<file path="src/rtl/vm_pkg.sv">
// Shared encodings for the change dispenser: status, coin codes, coin values and FSM states.
package vm_pkg;

    typedef enum logic [1:0] {
        STATUS_IDLE   = 2'b00,
        STATUS_VEND   = 2'b01,
        STATUS_CHANGE = 2'b10,
        STATUS_REFUND = 2'b11
    } status_e;

    typedef enum logic [1:0] {
        COIN_NONE = 2'b00,
        COIN_5    = 2'b01,
        COIN_10   = 2'b10,
        COIN_25   = 2'b11
    } coin_e;

    localparam logic [7:0] VALUE_5  = 8'd5;
    localparam logic [7:0] VALUE_10 = 8'd10;
    localparam logic [7:0] VALUE_25 = 8'd25;

    typedef enum logic [2:0] {
        S_IDLE,
        S_SELECT,
        S_ISSUE,
        S_DONE,
        S_FAULT
    } state_e;

    function automatic logic [7:0] coin_value(input coin_e coin);
        case (coin)
            COIN_5:  return VALUE_5;
            COIN_10: return VALUE_10;
            COIN_25: return VALUE_25;
            default: return '0;
        endcase
    endfunction

endpackage

</file>
<file path="src/rtl/vm_change_dispenser_if.sv">
// Coin-request handshake between the change dispenser (master) and the hopper (slave).
interface vm_change_dispenser_if;
    import vm_pkg::*;

    logic  change_valid;
    coin_e change_coin;
    logic  change_ack;

    modport master (output change_valid, output change_coin, input change_ack);
    modport slave  (input change_valid, input change_coin, output change_ack);

endinterface

</file>
<file path="src/rtl/vm_change_select.sv">
// Greedy denomination choice: largest coin in stock whose value fits the remaining amount.
module vm_change_select
    import vm_pkg::*;
(
    input  logic [7:0] remaining,
    input  logic [3:0] stock_5,
    input  logic [3:0] stock_10,
    input  logic [3:0] stock_25,
    output logic       found,
    output coin_e      coin
);

    always_comb begin
        found = 1'b0;
        coin  = COIN_NONE;
        if (stock_25 != '0 && remaining >= VALUE_25) begin
            found = 1'b1;
            coin  = COIN_25;
        end else if (stock_10 != '0 && remaining >= VALUE_10) begin
            found = 1'b1;
            coin  = COIN_10;
        end else if (stock_5 != '0 && remaining >= VALUE_5) begin
            found = 1'b1;
            coin  = COIN_5;
        end
    end

endmodule

</file>
<file path="src/rtl/vm_change_dispenser.sv">
// Change dispenser: pays out a latched balance coin by coin over the hopper handshake,
// tracks per-denomination tube stock, and latches a sticky fault on hopper timeout.
module vm_change_dispenser
    import vm_pkg::*;
#(
    parameter int ACK_TIMEOUT = 15,
    parameter int STOCK_MAX   = 15
) (
    input  logic                  clk,
    input  logic                  rst,
    input  logic [1:0]            status,
    input  logic [7:0]            balance,
    input  logic                  refill_valid,
    input  logic [1:0]            refill_coin,
    input  logic [3:0]            refill_count,
    vm_change_dispenser_if.master hopper,
    output logic                  busy,
    output logic                  change_done,
    output logic [7:0]            shortfall,
    output logic                  fault
);

    localparam int CW = $clog2(ACK_TIMEOUT + 1);

    state_e        state, next_state;
    status_e       status_q;
    logic [7:0]    remaining;
    logic [3:0]    stock_5, stock_10, stock_25;
    logic [CW-1:0] tmo_cnt;
    logic          trigger, ack_hit, timeout, refill_ok, sel_found;
    coin_e         sel_coin;

    function automatic logic [3:0] sat_add(input logic [3:0] a, input logic [3:0] b);
        logic [4:0] s;
        s = {1'b0, a} + {1'b0, b};
        return (s > 5'(STOCK_MAX)) ? 4'(STOCK_MAX) : s[3:0];
    endfunction

    // Only an entry into change-due/refund counts; a held status never retriggers.
    assign trigger   = (status_q inside {STATUS_IDLE, STATUS_VEND}) &&
                       (status_e'(status) inside {STATUS_CHANGE, STATUS_REFUND});
    assign ack_hit   = (state == S_ISSUE) && hopper.change_valid && hopper.change_ack;
    assign timeout   = (state == S_ISSUE) && !ack_hit && (tmo_cnt == CW'(ACK_TIMEOUT - 1));
    assign refill_ok = (state == S_IDLE) && refill_valid && (coin_e'(refill_coin) != COIN_NONE);
    assign busy      = !(state inside {S_IDLE, S_FAULT});

    vm_change_select u_select (
        .remaining (remaining),
        .stock_5   (stock_5),
        .stock_10  (stock_10),
        .stock_25  (stock_25),
        .found     (sel_found),
        .coin      (sel_coin)
    );

    always_ff @(posedge clk) begin
        if (rst) state <= S_IDLE;
        else     state <= next_state;
    end

    always_comb begin
        next_state = state;
        case (state)
            S_IDLE:   if (trigger) next_state = S_SELECT;
            S_SELECT: next_state = sel_found ? S_ISSUE : S_DONE;
            S_ISSUE: begin
                if (ack_hit)      next_state = S_SELECT;
                else if (timeout) next_state = S_FAULT;
            end
            S_DONE:   next_state = S_IDLE;
            S_FAULT:  next_state = S_FAULT;
            default:  next_state = S_IDLE;
        endcase
    end

    always_ff @(posedge clk) begin
        if (rst) begin
            status_q            <= STATUS_IDLE;
            remaining           <= '0;
            stock_5             <= '0;
            stock_10            <= '0;
            stock_25            <= '0;
            tmo_cnt             <= '0;
            hopper.change_valid <= 1'b0;
            hopper.change_coin  <= COIN_NONE;
            change_done         <= 1'b0;
            shortfall           <= '0;
            fault               <= 1'b0;
        end else begin
            status_q    <= status_e'(status);
            change_done <= 1'b0;
            if (state == S_IDLE && trigger)
                remaining <= balance;
            // Refill lands in the trigger cycle too, so the first SELECT sees it.
            if (refill_ok) begin
                case (coin_e'(refill_coin))
                    COIN_5:  stock_5  <= sat_add(stock_5,  refill_count);
                    COIN_10: stock_10 <= sat_add(stock_10, refill_count);
                    COIN_25: stock_25 <= sat_add(stock_25, refill_count);
                    default: ;
                endcase
            end
            if (state == S_SELECT) begin
                tmo_cnt <= '0;
                if (sel_found) begin
                    hopper.change_valid <= 1'b1;
                    hopper.change_coin  <= sel_coin;
                end else begin
                    change_done <= 1'b1;
                    shortfall   <= remaining;
                end
            end
            if (state == S_ISSUE) begin
                if (ack_hit) begin
                    hopper.change_valid <= 1'b0;
                    remaining <= remaining - coin_value(hopper.change_coin);
                    case (hopper.change_coin)
                        COIN_5:  stock_5  <= stock_5  - 4'd1;
                        COIN_10: stock_10 <= stock_10 - 4'd1;
                        COIN_25: stock_25 <= stock_25 - 4'd1;
                        default: ;
                    endcase
                end else if (timeout) begin
                    hopper.change_valid <= 1'b0;
                    fault               <= 1'b1;
                end else begin
                    tmo_cnt <= tmo_cnt + CW'(1);
                end
            end
        end
    end

endmodule

</file>
<file path="src/flat_wrapper.sv">
// flat-port wrapper written by rule: the top's interface ports become plain ports
module vm_change_dispenser_flat import vm_pkg::*;
#(
    parameter int ACK_TIMEOUT = 15,
    parameter int STOCK_MAX   = 15
)
  (clk, rst, status, balance, refill_valid, refill_coin, refill_count, busy, change_done, shortfall, fault, hopper_change_valid, hopper_change_coin, hopper_change_ack);
  vm_change_dispenser_if hopper_i ();
  input  logic clk;
  input  logic rst;
  input  logic [1:0] status;
  input  logic [7:0] balance;
  input  logic refill_valid;
  input  logic [1:0] refill_coin;
  input  logic [3:0] refill_count;
  output logic busy;
  output logic change_done;
  output logic [7:0] shortfall;
  output logic fault;
  output wire logic [$bits(hopper_i.change_valid)-1:0] hopper_change_valid;
  output wire logic [$bits(hopper_i.change_coin)-1:0] hopper_change_coin;
  input wire logic [$bits(hopper_i.change_ack)-1:0] hopper_change_ack;
  assign hopper_change_valid = hopper_i.change_valid;
  assign hopper_change_coin = hopper_i.change_coin;
  assign hopper_i.change_ack = hopper_change_ack;
  vm_change_dispenser #(.ACK_TIMEOUT(ACK_TIMEOUT), .STOCK_MAX(STOCK_MAX)) u_core (.clk(clk), .rst(rst), .status(status), .balance(balance), .refill_valid(refill_valid), .refill_coin(refill_coin), .refill_count(refill_count), .hopper(hopper_i), .busy(busy), .change_done(change_done), .shortfall(shortfall), .fault(fault));
endmodule
</file>
<file path="config.mk">
export PLATFORM = ihp-sg13g2
export DESIGN_NAME = vm_change_dispenser_flat
export DESIGN_NICKNAME = d
export VERILOG_FILES = /design/src/rtl/vm_pkg.sv /design/src/rtl/vm_change_dispenser_if.sv /design/src/rtl/vm_change_select.sv /design/src/rtl/vm_change_dispenser.sv /design/src/flat_wrapper.sv
export SDC_FILE = /design/constraint.sdc
export NUM_CORES = 1
export LEC_CHECK = 0
export BUFFER_PORTS_ARGS = -buffer_cell sg13g2_buf_1
export CAP_MARGIN = 20
export CORE_ASPECT_RATIO = 0.75
export CORE_MARGIN = 25
export CORE_UTILIZATION = 35
export DETAILED_ROUTE_END_ITERATION = 16
export GPL_ROUTABILITY_DRIVEN = 0
export PLACE_DENSITY = 0.55
export SLEW_MARGIN = 25
export SYNTH_ARGS = -nofsm -noshare
export SYNTH_HDL_FRONTEND = slang
export SYNTH_SLANG_ARGS = --single-unit
</file>
<file path="constraint.sdc">
create_clock -name clk -period 2.31 [get_ports clk]
set_input_delay 0.3465 -clock clk [delete_from_list [all_inputs] [get_ports clk]]
set_output_delay 0.3465 -clock clk [all_outputs]
set_load 0.01 [all_outputs]
</file>
== Yosys cells after proc, flatten, opt, wreduce, memory -nomap -nowiden ==
Cells that the tools add are included.

* Eq/ne operators: 15
* Order comparisons: 6
* Multiplexer cells: 46
* Reductions and logical operators: 27
* Bitwise gates (word level): 3
* Add/sub/neg operators: 8

{| class="wikitable"
|+ Operators with widths
! cell !! count
|-
| $mux 4 || 22
|-
| $mux 8 || 6
|-
| $add 4x4->5 || 3
|-
| $gt 5x4->1 const B || 3
|-
| $pmux 5 s3 || 1
|-
| $eq 2x2->1 const B || 6
|-
| $pmux 3 s4 || 1
|-
| $reduce_bool 4->1 || 3
|-
| $sub 4x1->4 const B || 3
|-
| $logic_and 1x1->1 || 11
|-
| $mux 1 || 11
|-
| $mux 3 || 3
|-
| $ge 8x3->1 const B || 1
|-
| $ge 8x4->1 const B || 1
|-
| $ge 8x5->1 const B || 1
|-
| $reduce_bool 2->1 || 4
|-
| $sub 8x8->8 || 1
|-
| $eq 2x1->1 const B || 3
|-
| $reduce_and 2->1 || 3
|-
| $add 4x1->4 const B || 1
|-
| $eq 4x4->1 const B || 1
|-
| $mux 2 || 2
|-
| $eq 3x1->1 const B || 1
|-
| $eq 3x2->1 const B || 1
|-
| 9 further kinds || 12
|}

* Word-level logic and storage cells: 117
* Input port bits: 20
* Output and inout port bits: 14
* Register bits: 42

== Logic depth before layout (Yosys ltp) ==
Gate-level depths: netlist (run 1).

* Depth after elaboration: 10
* Mapped depth: 8
* Mapped depth without buffers: 6

== Modules after synthesis ==
From an unflattened synthesis (run 1), not the netlist that was laid out.

* Cells, all modules: 381
* Area, all modules: 5,286.7 um^2

{| class="wikitable"
|+ Modules (own cells, without submodules)
! module !! times used !! cells an instance !! area an instance (um^2) !! seq. area each (um^2)
|-
| vm_change_dispenser || 1 || 363 || 5,108.9 || 2,008.5
|-
| vm_change_select || 1 || 18 || 177.8 || 0.0
|}

== Worst setup path after synthesis (run 1) ==
No wires, ideal clock.

* Path kind: input -> register
* Start point: in hopper_change_ack
* End point: reg u_core.stock_25[2]
* Library setup time: 0.130 ns
* Stages: 7
* Data required time: 2.180 ns
* Path slack: 1.015 ns
* Arrival: 1.166 ns
* Buffers on the path: 1
* Cell sequence: nand2_1 > or3_1 > buf_1 > or2_1 > nor3_1 > mux2_1 > nor3_1

* Cells in the longest elaborated chain, start to end: 3

{| class="wikitable"
|+ RTL lines
! item !! line !! text
|-
| start, declared || flat_wrapper.sv:22 || <nowiki>input wire logic [$bits(hopper_i.change_ack)-1:0] hopper_change_ack;</nowiki>
|-
| $logic_and 1x1->1 || vm_change_dispenser.sv:42 || <nowiki>assign ack_hit = (state == S_ISSUE) && hopper.change_valid && hopper.change_ack;</nowiki>
|-
| $mux 4 || vm_change_dispenser.sv:114 || <nowiki>if (ack_hit) begin</nowiki>
|-
| $mux 4 || vm_change_dispenser.sv:113 || <nowiki>if (state == S_ISSUE) begin</nowiki>
|-
| end signal, assigned || vm_change_dispenser.sv:99 || <nowiki>COIN_25: stock_25 <= sat_add(stock_25, refill_count);</nowiki>
|-
| end signal, assigned || vm_change_dispenser.sv:120 || <nowiki>COIN_25: stock_25 <= stock_25 - 4'd1;</nowiki>
|-
| end, declared || vm_change_dispenser.sv:28 || <nowiki>logic [3:0] stock_5, stock_10, stock_25;</nowiki>
|}

No other way between the ends.
A chain may end at the register's enable or synchronous reset.

== Final worst setup path (run 1) ==
* Start point: reg u_core.remaining[4]
* End point: reg u_core.shortfall[1]

* Cells in the longest elaborated chain, start to end: 7
* Elaborated cells on any way between the ends: 11

{| class="wikitable"
|+ RTL lines
! item !! line !! text
|-
| start, declared || vm_change_dispenser.sv:27 || <nowiki>logic [7:0] remaining;</nowiki>
|-
| start signal, assigned || vm_change_dispenser.sv:93 || <nowiki>remaining <= balance;</nowiki>
|-
| start signal, assigned || vm_change_dispenser.sv:116 || <nowiki>remaining <= remaining - coin_value(hopper.change_coin);</nowiki>
|-
| $ge 8x3->1 || vm_change_select.sv:22 || <nowiki>end else if (stock_5 != '0 && remaining >= VALUE_5) begin</nowiki>
|-
| $logic_and 1x1->1 || vm_change_select.sv:22 ||
|-
| $mux 1 || vm_change_select.sv:22 ||
|-
| $mux 1 || vm_change_select.sv:19 || <nowiki>end else if (stock_10 != '0 && remaining >= VALUE_10) begin</nowiki>
|-
| $mux 1 * || vm_change_select.sv:16 || <nowiki>if (stock_25 != '0 && remaining >= VALUE_25) begin</nowiki>
|-
| $not 1->1 (no line) * || -- ||
|-
| $reduce_and 2->1 (no line) * || -- ||
|-
| end signal, assigned || vm_change_dispenser.sv:110 || <nowiki>shortfall <= remaining;</nowiki>
|-
| end, declared || vm_change_dispenser.sv:19 || <nowiki>output logic [7:0] shortfall,</nowiki>
|}

Mark *: on every way between the ends. The rest lies on a longest branch, timed or not.

==> qor.txt, run 1 <==
Routed length per instance - 23.07 um
Crit-path slowest cell - nand3b_1
Critical Path RT - 2.36 ns
Max-fanout violation count - 0
Final global-route overflow total - 0
Total length of routed wires - 10080 um
Worst R2R Setup Slack - 0.52 ns
Syn avg cell area - 14.60 um^2
Setup violators final - 0
Reg2Reg Depth - 6
# port buffers - 32
Crit Path Class - flip-flop to flip-flop
CP endpoint - u_core.shortfall[1]
Core footprint - 14160 um^2
Synth top area share - 39.30%
YS warnings - 1
Post-CTS Setup Inserts - 0
Initial antenna violation count - 0
Fillcell total - 916
Initial core utilization - 36.10%
Number of remaining DRC errors - 0
Area growth from synthesis to layout - 12.74%
CP peak stage delay - 0.43 ns
Total die area - 29310 um^2
Worst Setup End Kind - flip-flop
Syn Std Cell Area - 5111 um^2
1st-iter DRT viols - 89
Max Cap Viol - 0
Number of global-route vias before repair - 2738
Die Wd - 189.5 um
Area leader, netlist - dfrbpq_1
Worst-path fanout max - 7
Largest net degree at the start of global routing - 9
Clock root cell - buf_8
FP Rows - 27
RR Endpoint - u_core.shortfall[1]
Post-DP HPWL - 7810 um
Peak Freq - 557.6 MHz
Final instance area - 5763 um^2
Number of diodes - 0
Clock Skew - 0.003300 ns
Worst path cell trace - nor4_1, a221oi_1, nand3b_1, buf_1, mux2_2, nor2b_1
Leak pwr - 539.5 nW
Hold Fails Final Rpt - 0
Peak VDD IR - 4.336 mV
DIE HEIGHT - 154.7 um
Post-cts sizing count - 0
Area contributors post-synth - dfrbpq_1 (39%), a21oi_1 (6.2%), o21ai_1 (4.4%)
Critical path startpoint - u_core.remaining[4]
Final period util - 77.63%
Post-synthesis cell type count - 36
GRT Overall Usage - 4.807%
DP Area - 5512 um^2
Seq cells post-synth - 41
Startpoint Class - flip-flop
Ys flop type - dfrbpq_1
Via count - 2613
Worst r2r src - u_core.remaining[4]
Cts bufs inserted - 9
Unrepaired setup endpoints after global routing - false
Reg clk slew, reported paths - 0.03 ns
Worst slew margin - 82.64%
Tap cells - 0
Status - complete, no violations
H-tree Lvls - 3
Share of cells above drive strength 1 - 3.432%
Clock Path Buffers - 2
CTS Hold Buffers Added - 0
Sequential fraction of the synthesis area - 39.30%
Data arrival, critical path - 1.84 ns
Cells after synthesis - 350
Fin Setup TNS - 0 ns
Layout Nets - 452
Worst Tran Pin Value - 0.4353 ns
Minimum clock period - 1.793 ns
Clock Sinks - 41
Cell Pwr Density - 304.1 nW/um^2
Max-slew violation count - 0
IO Count - 34
First-pass GRT wire length - 16510 um
Worst-Skew Late Latency - 0.17 ns
Hold Path Class - flip-flop to flip-flop
Routed Antenna Nets - 0
TritonRoute pass-1 iters - 5
Vias per cell - 5.979
TritonCTS clock tree - built
[worst min-delay path by stage]
stage | start | end | slack (ns) | cells past startpoint
3_5_place_dp | u_core.shortfall[3] | u_core.shortfall[3] | 0.29 | 2
2_1_floorplan | u_core.fault | u_core.fault | 0.30 | 2
4_1_cts | u_core.shortfall[3] | u_core.shortfall[3] | 0.30 | 2
3_3_place_gp | u_core.fault | u_core.fault | 0.28 | 2
5_1_grt | u_core.fault | u_core.fault | 0.32 | 2
6_report | u_core.fault | u_core.fault | 0.29 | 2
[layout by cell type, fill, tap and decap left out]
master	n
nor2_1	31
o21ai_1	25
a21oi_2	1
a22oi_1	10
or3_1	7
or2_2	1
nand3b_1	4
nor2b_1	15
buf_1	54
nand2b_1	7
and4_1	1
and2_1	12
nand2_1	25
or3_2	1
buf_8	9
xor2_1	4
a21oi_1	35
and3_1	2
tiehi	41
nor3_2	1
mux2_2	1
xnor2_1	7
inv_1	20
a221oi_1	6
nand4_1	3
or2_1	6
mux2_1	12
a21o_1	8
dfrbpq_1	41
nor3_1	21
nand3_1	12
nor4_1	12
nor4_2	1
or4_1	1
[per-layer routing]
layer,part of all wire (%),wire (um),track usage [%]
Metal3,50,5038,8.904
Metal5,0.020,2,0
Metal2,49,4893,10.45
Metal4,1.5,149,0
[worst max-delay path, delay by kind of cell, from the launching register on]
kind	cells	cell delay, ns
buffers and inverters	1	0.22
AND/OR/NAND/NOR	3	0.83
flip-flops	1	0.23
AO/OA/AOI/OAI	1	0.23
multiplexers	1	0.16
[power breakdown]
part           internal, mW  switching (mW)  total, mW
Clock                 0.296           0.209      0.505
Sequential             1.01          0.0258       1.03
Combinational        0.0901           0.126      0.216
[registers in the layout (all words and copies together) (netlist names)]
register,cells
u_core.change_done,1
u_core.fault,1
u_core.hopper.change_coin,2
u_core.hopper.change_valid,1
u_core.remaining,8
u_core.shortfall,8
u_core.state,3
u_core.status_q,1
u_core.stock_10,4
u_core.stock_25,4
u_core.stock_5,4
u_core.tmo_cnt,4
[per-stage QoR]
stage / worst slack [ns] / power, mW / instances / hold WS [ns] / util, %
6_report: 0.5167 / 1.752 / 437 / 0.2938 / 40.70
4_1_cts: 0.5260 / 1.767 / 437 / 0.2958 / 40.70
3_3_place_gp: 0.5243 / 1.252 / 421 / 0.2837 / 38.93
3_5_place_dp: 0.5345 / 1.255 / 421 / 0.2879 / 38.93
2_1_floorplan: 1.015 / 1.210 / 390 / 0.2951 / -
5_1_grt: 0.4023 / 1.829 / 437 / 0.3246 / 40.70
[cell type report]
cell class                      count  area, um^2  share of cell area, %
Multi-Input combinational cell    272        2743                  47.61
Sequential cell                    41        2009                  34.86
Timing Repair Buffer               54       391.9                  6.801
Tie cell                           41       297.6                  5.164
Clock buffer                        9       212.3                  3.684
Inverter                           13       70.76                  1.228
Clock inverter                      7       38.10                 0.6612
[logic make-up (layout without fill, tap and decap cells)]
group | after synthesis | count (layout) | share of synthesized area [%]
simple gates | 163 | 163 | 29.15
compound gates | 85 | 85 | 16.75
flops | 41 | 41 | 39.30
buf+inv | 36 | 83 | 6.887
mux | 13 | 13 | 4.651
xor+xnor | 11 | 11 | 3.124
other cells | 1 | 41 | 0.1420
[synthesized netlist by cell type (7+ instances only)]
master	instances
nor4_1	12
nor3_1	21
inv_1	13
xnor2_1	7
or3_1	7
o21ai_1	25
a21o_1	8
buf_1	14
dfrbpq_1	41
a22oi_1	10
nand3_1	12
nor2_1	31
and2_1	12
nand2_1	25
nand2b_1	7
a21oi_1	35
nor2b_1	15
mux2_1	12
Note: power is estimated with default switching activity, not from simulation.
==> run 2: changes to the inputs <==
Settings changed: ABC_AREA set to 1, PLACE_DENSITY 0.55 to 0.56.
Clock period 2.31 ns to 1.8 ns, I/O delays scaled along.
==> run 2 against run 1 <==
  * Largest cell class unchanged
  * Final cell count is 1.4% higher
  * Clock power is 16% lower
  * Design area is 4.6% lower
  * Combinational power grew to 2.8 times the previous value
  * Register-to-register slack worse by 0.29 ns
  * Fmax is 14% higher
  * Largest power group unchanged
  * Sequential share of layout area is 1.7 points higher
  * First-iteration DRC count is 81% higher
  * Clock skew is 0.0022 ns higher
==> qor.txt, run 2 <==
Worst Tran Pin Value - 0.3291 ns (-0.1062 ns)
Initial core utilization - 36.30% (+0.20 points)
Critical path startpoint - u_core.remaining[1]
WL Metal3 - 4588 um (-8.9%)
Worst r2r src - u_core.remaining[1]
Final Worst Setup Slack - 0.2239 ns (-0.2928 ns)
Synth top area share - 41.75% (+2.4 points)
Place WS - 0.2212 ns (-0.3133 ns)
Area contributors post-synth - dfrbpq_1 (42%), a21oi_1 (8.7%), nand2_1 (8.6%)
Initial antenna violation count - 0 (unchanged)
Post-DP HPWL - 7668 um (-1.8%)
Seq cells post-synth - 41 (unchanged)
GRT Overall Usage - 4.757% (-0.049 points)
Worst Setup End Kind - flip-flop
Status - complete, no violations
# port buffers - 32 (unchanged)
Cells after synthesis - 352 (+0.57%)
Tap cells - 0 (unchanged)
Biggest regs - u_core.remaining: 8 flops, u_core.shortfall: 8 flops
Total length of routed wires - 9376 um (-7.0%)
Area growth from synthesis to layout - 14.22%
Core footprint - 13260 um^2 (-6.4%)
Startpoint Class - flip-flop
Cell Pwr Density - 462.4 nW/um^2 (+52%)
Cts bufs inserted - 9 (unchanged)
Largest net degree at the start of global routing - 9 (unchanged)
Final global-route overflow total - 0 (unchanged)
Die Wd - 185.4 um (-2.2%)
Number of diodes - 0 (unchanged)
Share of cells above drive strength 1 - 10.16% (+6.7 points)
Worst slew margin - 86.88% (+4.2 points)
Hold Path Class - input port to flip-flop
Hold path start - status[1]
Hold Fails Final Rpt - 0 (unchanged)
Fillcell total - 870 (-5.0%)
Wl on Metal2 - 4740 um (-3.1%)
Most frequent cells in the layout - inv_1 (59), nand2_1 (57), a21oi_1 (46)
CTS Hold Buffers Added - 0 (unchanged)
Worst-path fanout max - 8 (+1)
Number of remaining DRC errors - 0 (unchanged)
Reg2Reg Depth - 10 (+4)
Data arrival, critical path - 1.68 ns (-0.16 ns)
H-tree Lvls - 3 (unchanged)
Max-fanout violation count - 0 (unchanged)
Metal4 wire length - 47 um (-68%)
YS warnings - 1 (unchanged)
Total die area - 28090 um^2 (-4.2%)
Clock Path Buffers - 2 (unchanged)
RR Endpoint - u_core.shortfall[1]
Peak Freq - 634.5 MHz (+14%)
Syn avg cell area - 13.67 um^2 (-6.4%)
Unrepaired setup endpoints after global routing - false
Critical Path RT - 1.90 ns (-0.46 ns)
FP Rows - 26 (-3.7%)
Worst-Skew Late Latency - 0.23 ns (+0.06 ns)
TritonRoute pass-1 iters - 4 (-1)
IO Count - 34 (unchanged)
Syn Std Cell Area - 4812 um^2 (-5.9%)
TritonCTS clock tree - built
Clock Sinks - 41 (unchanged)
Area leader, netlist - dfrbpq_1
CP endpoint - u_core.shortfall[1]
Worst hold slack - 0.2346 ns (-0.05916 ns)
Setup violators final - 0 (unchanged)
Layout Nets - 458 (+1.3%)
Clock Skew - 0.005464 ns (+0.002163 ns)
Multi-input logic area - 2373 um^2 (-13%)
Number of global-route vias before repair - 2553 (-6.8%)
Clock root cell - buf_4
Routed Antenna Nets - 0 (unchanged)
Peak VDD IR - 6.094 mV (+41%)
Worst R2R Setup Slack - 0.22 ns (-0.29 ns)
Sequential fraction of the synthesis area - 41.75% (+2.4 points)
Max-slew violation count - 0 (unchanged)
DIE HEIGHT - 151.5 um (-2.0%)
Most frequent cells after synthesis - nand2_1 (57), inv_1 (52), a21oi_1 (46)
Via count - 2363 (-9.6%)
Most common cell in the synthesized netlist - nand2_1
First-pass GRT wire length - 15490 um (-6.1%)
Minimum clock period - 1.576 ns (-0.2172 ns)
Most common cell after layout, fill and taps aside - inv_1
Routed length per instance - 21.16 um (-8.3%)
1st-iter DRT viols - 161 (+81%)
Fin Setup TNS - 0 ns (unchanged)
Post-cts sizing count - 0 (unchanged)
Ys flop type - dfrbpq_1
Max Cap Viol - 0 (unchanged)
Post-CTS Setup Inserts - 0 (unchanged)
Crit Path Class - flip-flop to flip-flop
Post-synthesis cell type count - 29 (-19%)
Final period util - 87.56% (+9.9 points)
Vias per cell - 5.334 (-11%)
Reg clk slew, reported paths - 0.04 ns (about the same)
Leak pwr - 495.4 nW (-8.2%)
Storage cell area - 2009 um^2 (unchanged)
-- run 2: changes by cell type after synthesis, sizes merged, moves of 8 or more --
cell / delta
and2: -10
inv: +46
or3: -8
buf: -16
nor2b: -13
nor4: -11
a21o: -8
a21oi: +13
mux2: -13
xor2: +8
nor2: -17
o21ai: +8
nand2: +43
-- run 2: logic make-up after synthesis --
group | after synthesis | synth area share (%)
AOI/OAI and AO/OA | 91 | 17.83
xor gates and xnor gates | 25 | 7.542
buffers and inverters | 66 | 8.786
DFF | 41 | 41.75
other | 1 | 0.1508
and+or+nand+nor | 128 | 23.95
-- run 2: critical path: stages, from the launching register on --
cell and delay (ns):
dfrbpq_1 0.26, inv_2 0.05, nand3b_1 0.09, nand3_1 0.05
nand4_1 0.09, o21ai_1 0.08, nor2b_2 0.16, nand3_1 0.22
buf_2 0.18, buf_1 0.15, a21oi_1 0.11
-- run 2: worst min-delay path by stage --
stage	depth (start not counted)	endpoint	slack, ns
4_1_cts	3	u_core.status_q[1]	0.23
6_report	3	u_core.status_q[1]	0.23
2_1_floorplan	2	u_core.tmo_cnt[0]	0.29
5_1_grt	3	u_core.status_q[1]	0.22
3_3_place_gp	2	u_core.shortfall[2]	0.28
3_5_place_dp	2	u_core.shortfall[3]	0.28
-- run 2: cell type report --
cell class / count / share of cell area (%)
flip-flops and latches: 41 / 36.55
repair buffers: 42 / 5.579
multi-input cells: 244 / 43.18
clock inverters: 7 / 0.6933
clock buffers: 9 / 2.377
inverters: 59 / 6.207
tie cells: 41 / 5.414
-- run 2: per-layer routing --
metal   track usage (%)  part of all wire, %
Metal5                0                    0
Metal3            8.346                   49
Metal2            10.89                   51
Metal4                0                 0.50
-- run 2: metrics by stage --
step | total power, mW | utilization (%) | instances | cell area (um^2)
after floorplan | 1.965 | - | 392 | 5102
after global placement | 2.130 | 40.19 | 427 | 5327
after detailed placement | 2.140 | 40.19 | 427 | 5327
after CTS | 2.564 | 41.46 | 443 | 5496
after global routing | 2.697 | 41.46 | 443 | 5496
final | 2.541 | 41.46 | 443 | 5496
-- run 2: report_power, final --
part | total [mW] | internal [mW] | switching [mW]
Clock | 0.425 | 0.196 | 0.229
Sequential | 1.50 | 1.42 | 0.0825
Combinational | 0.613 | 0.225 | 0.388
Total | 2.54 | 1.84 | 0.699
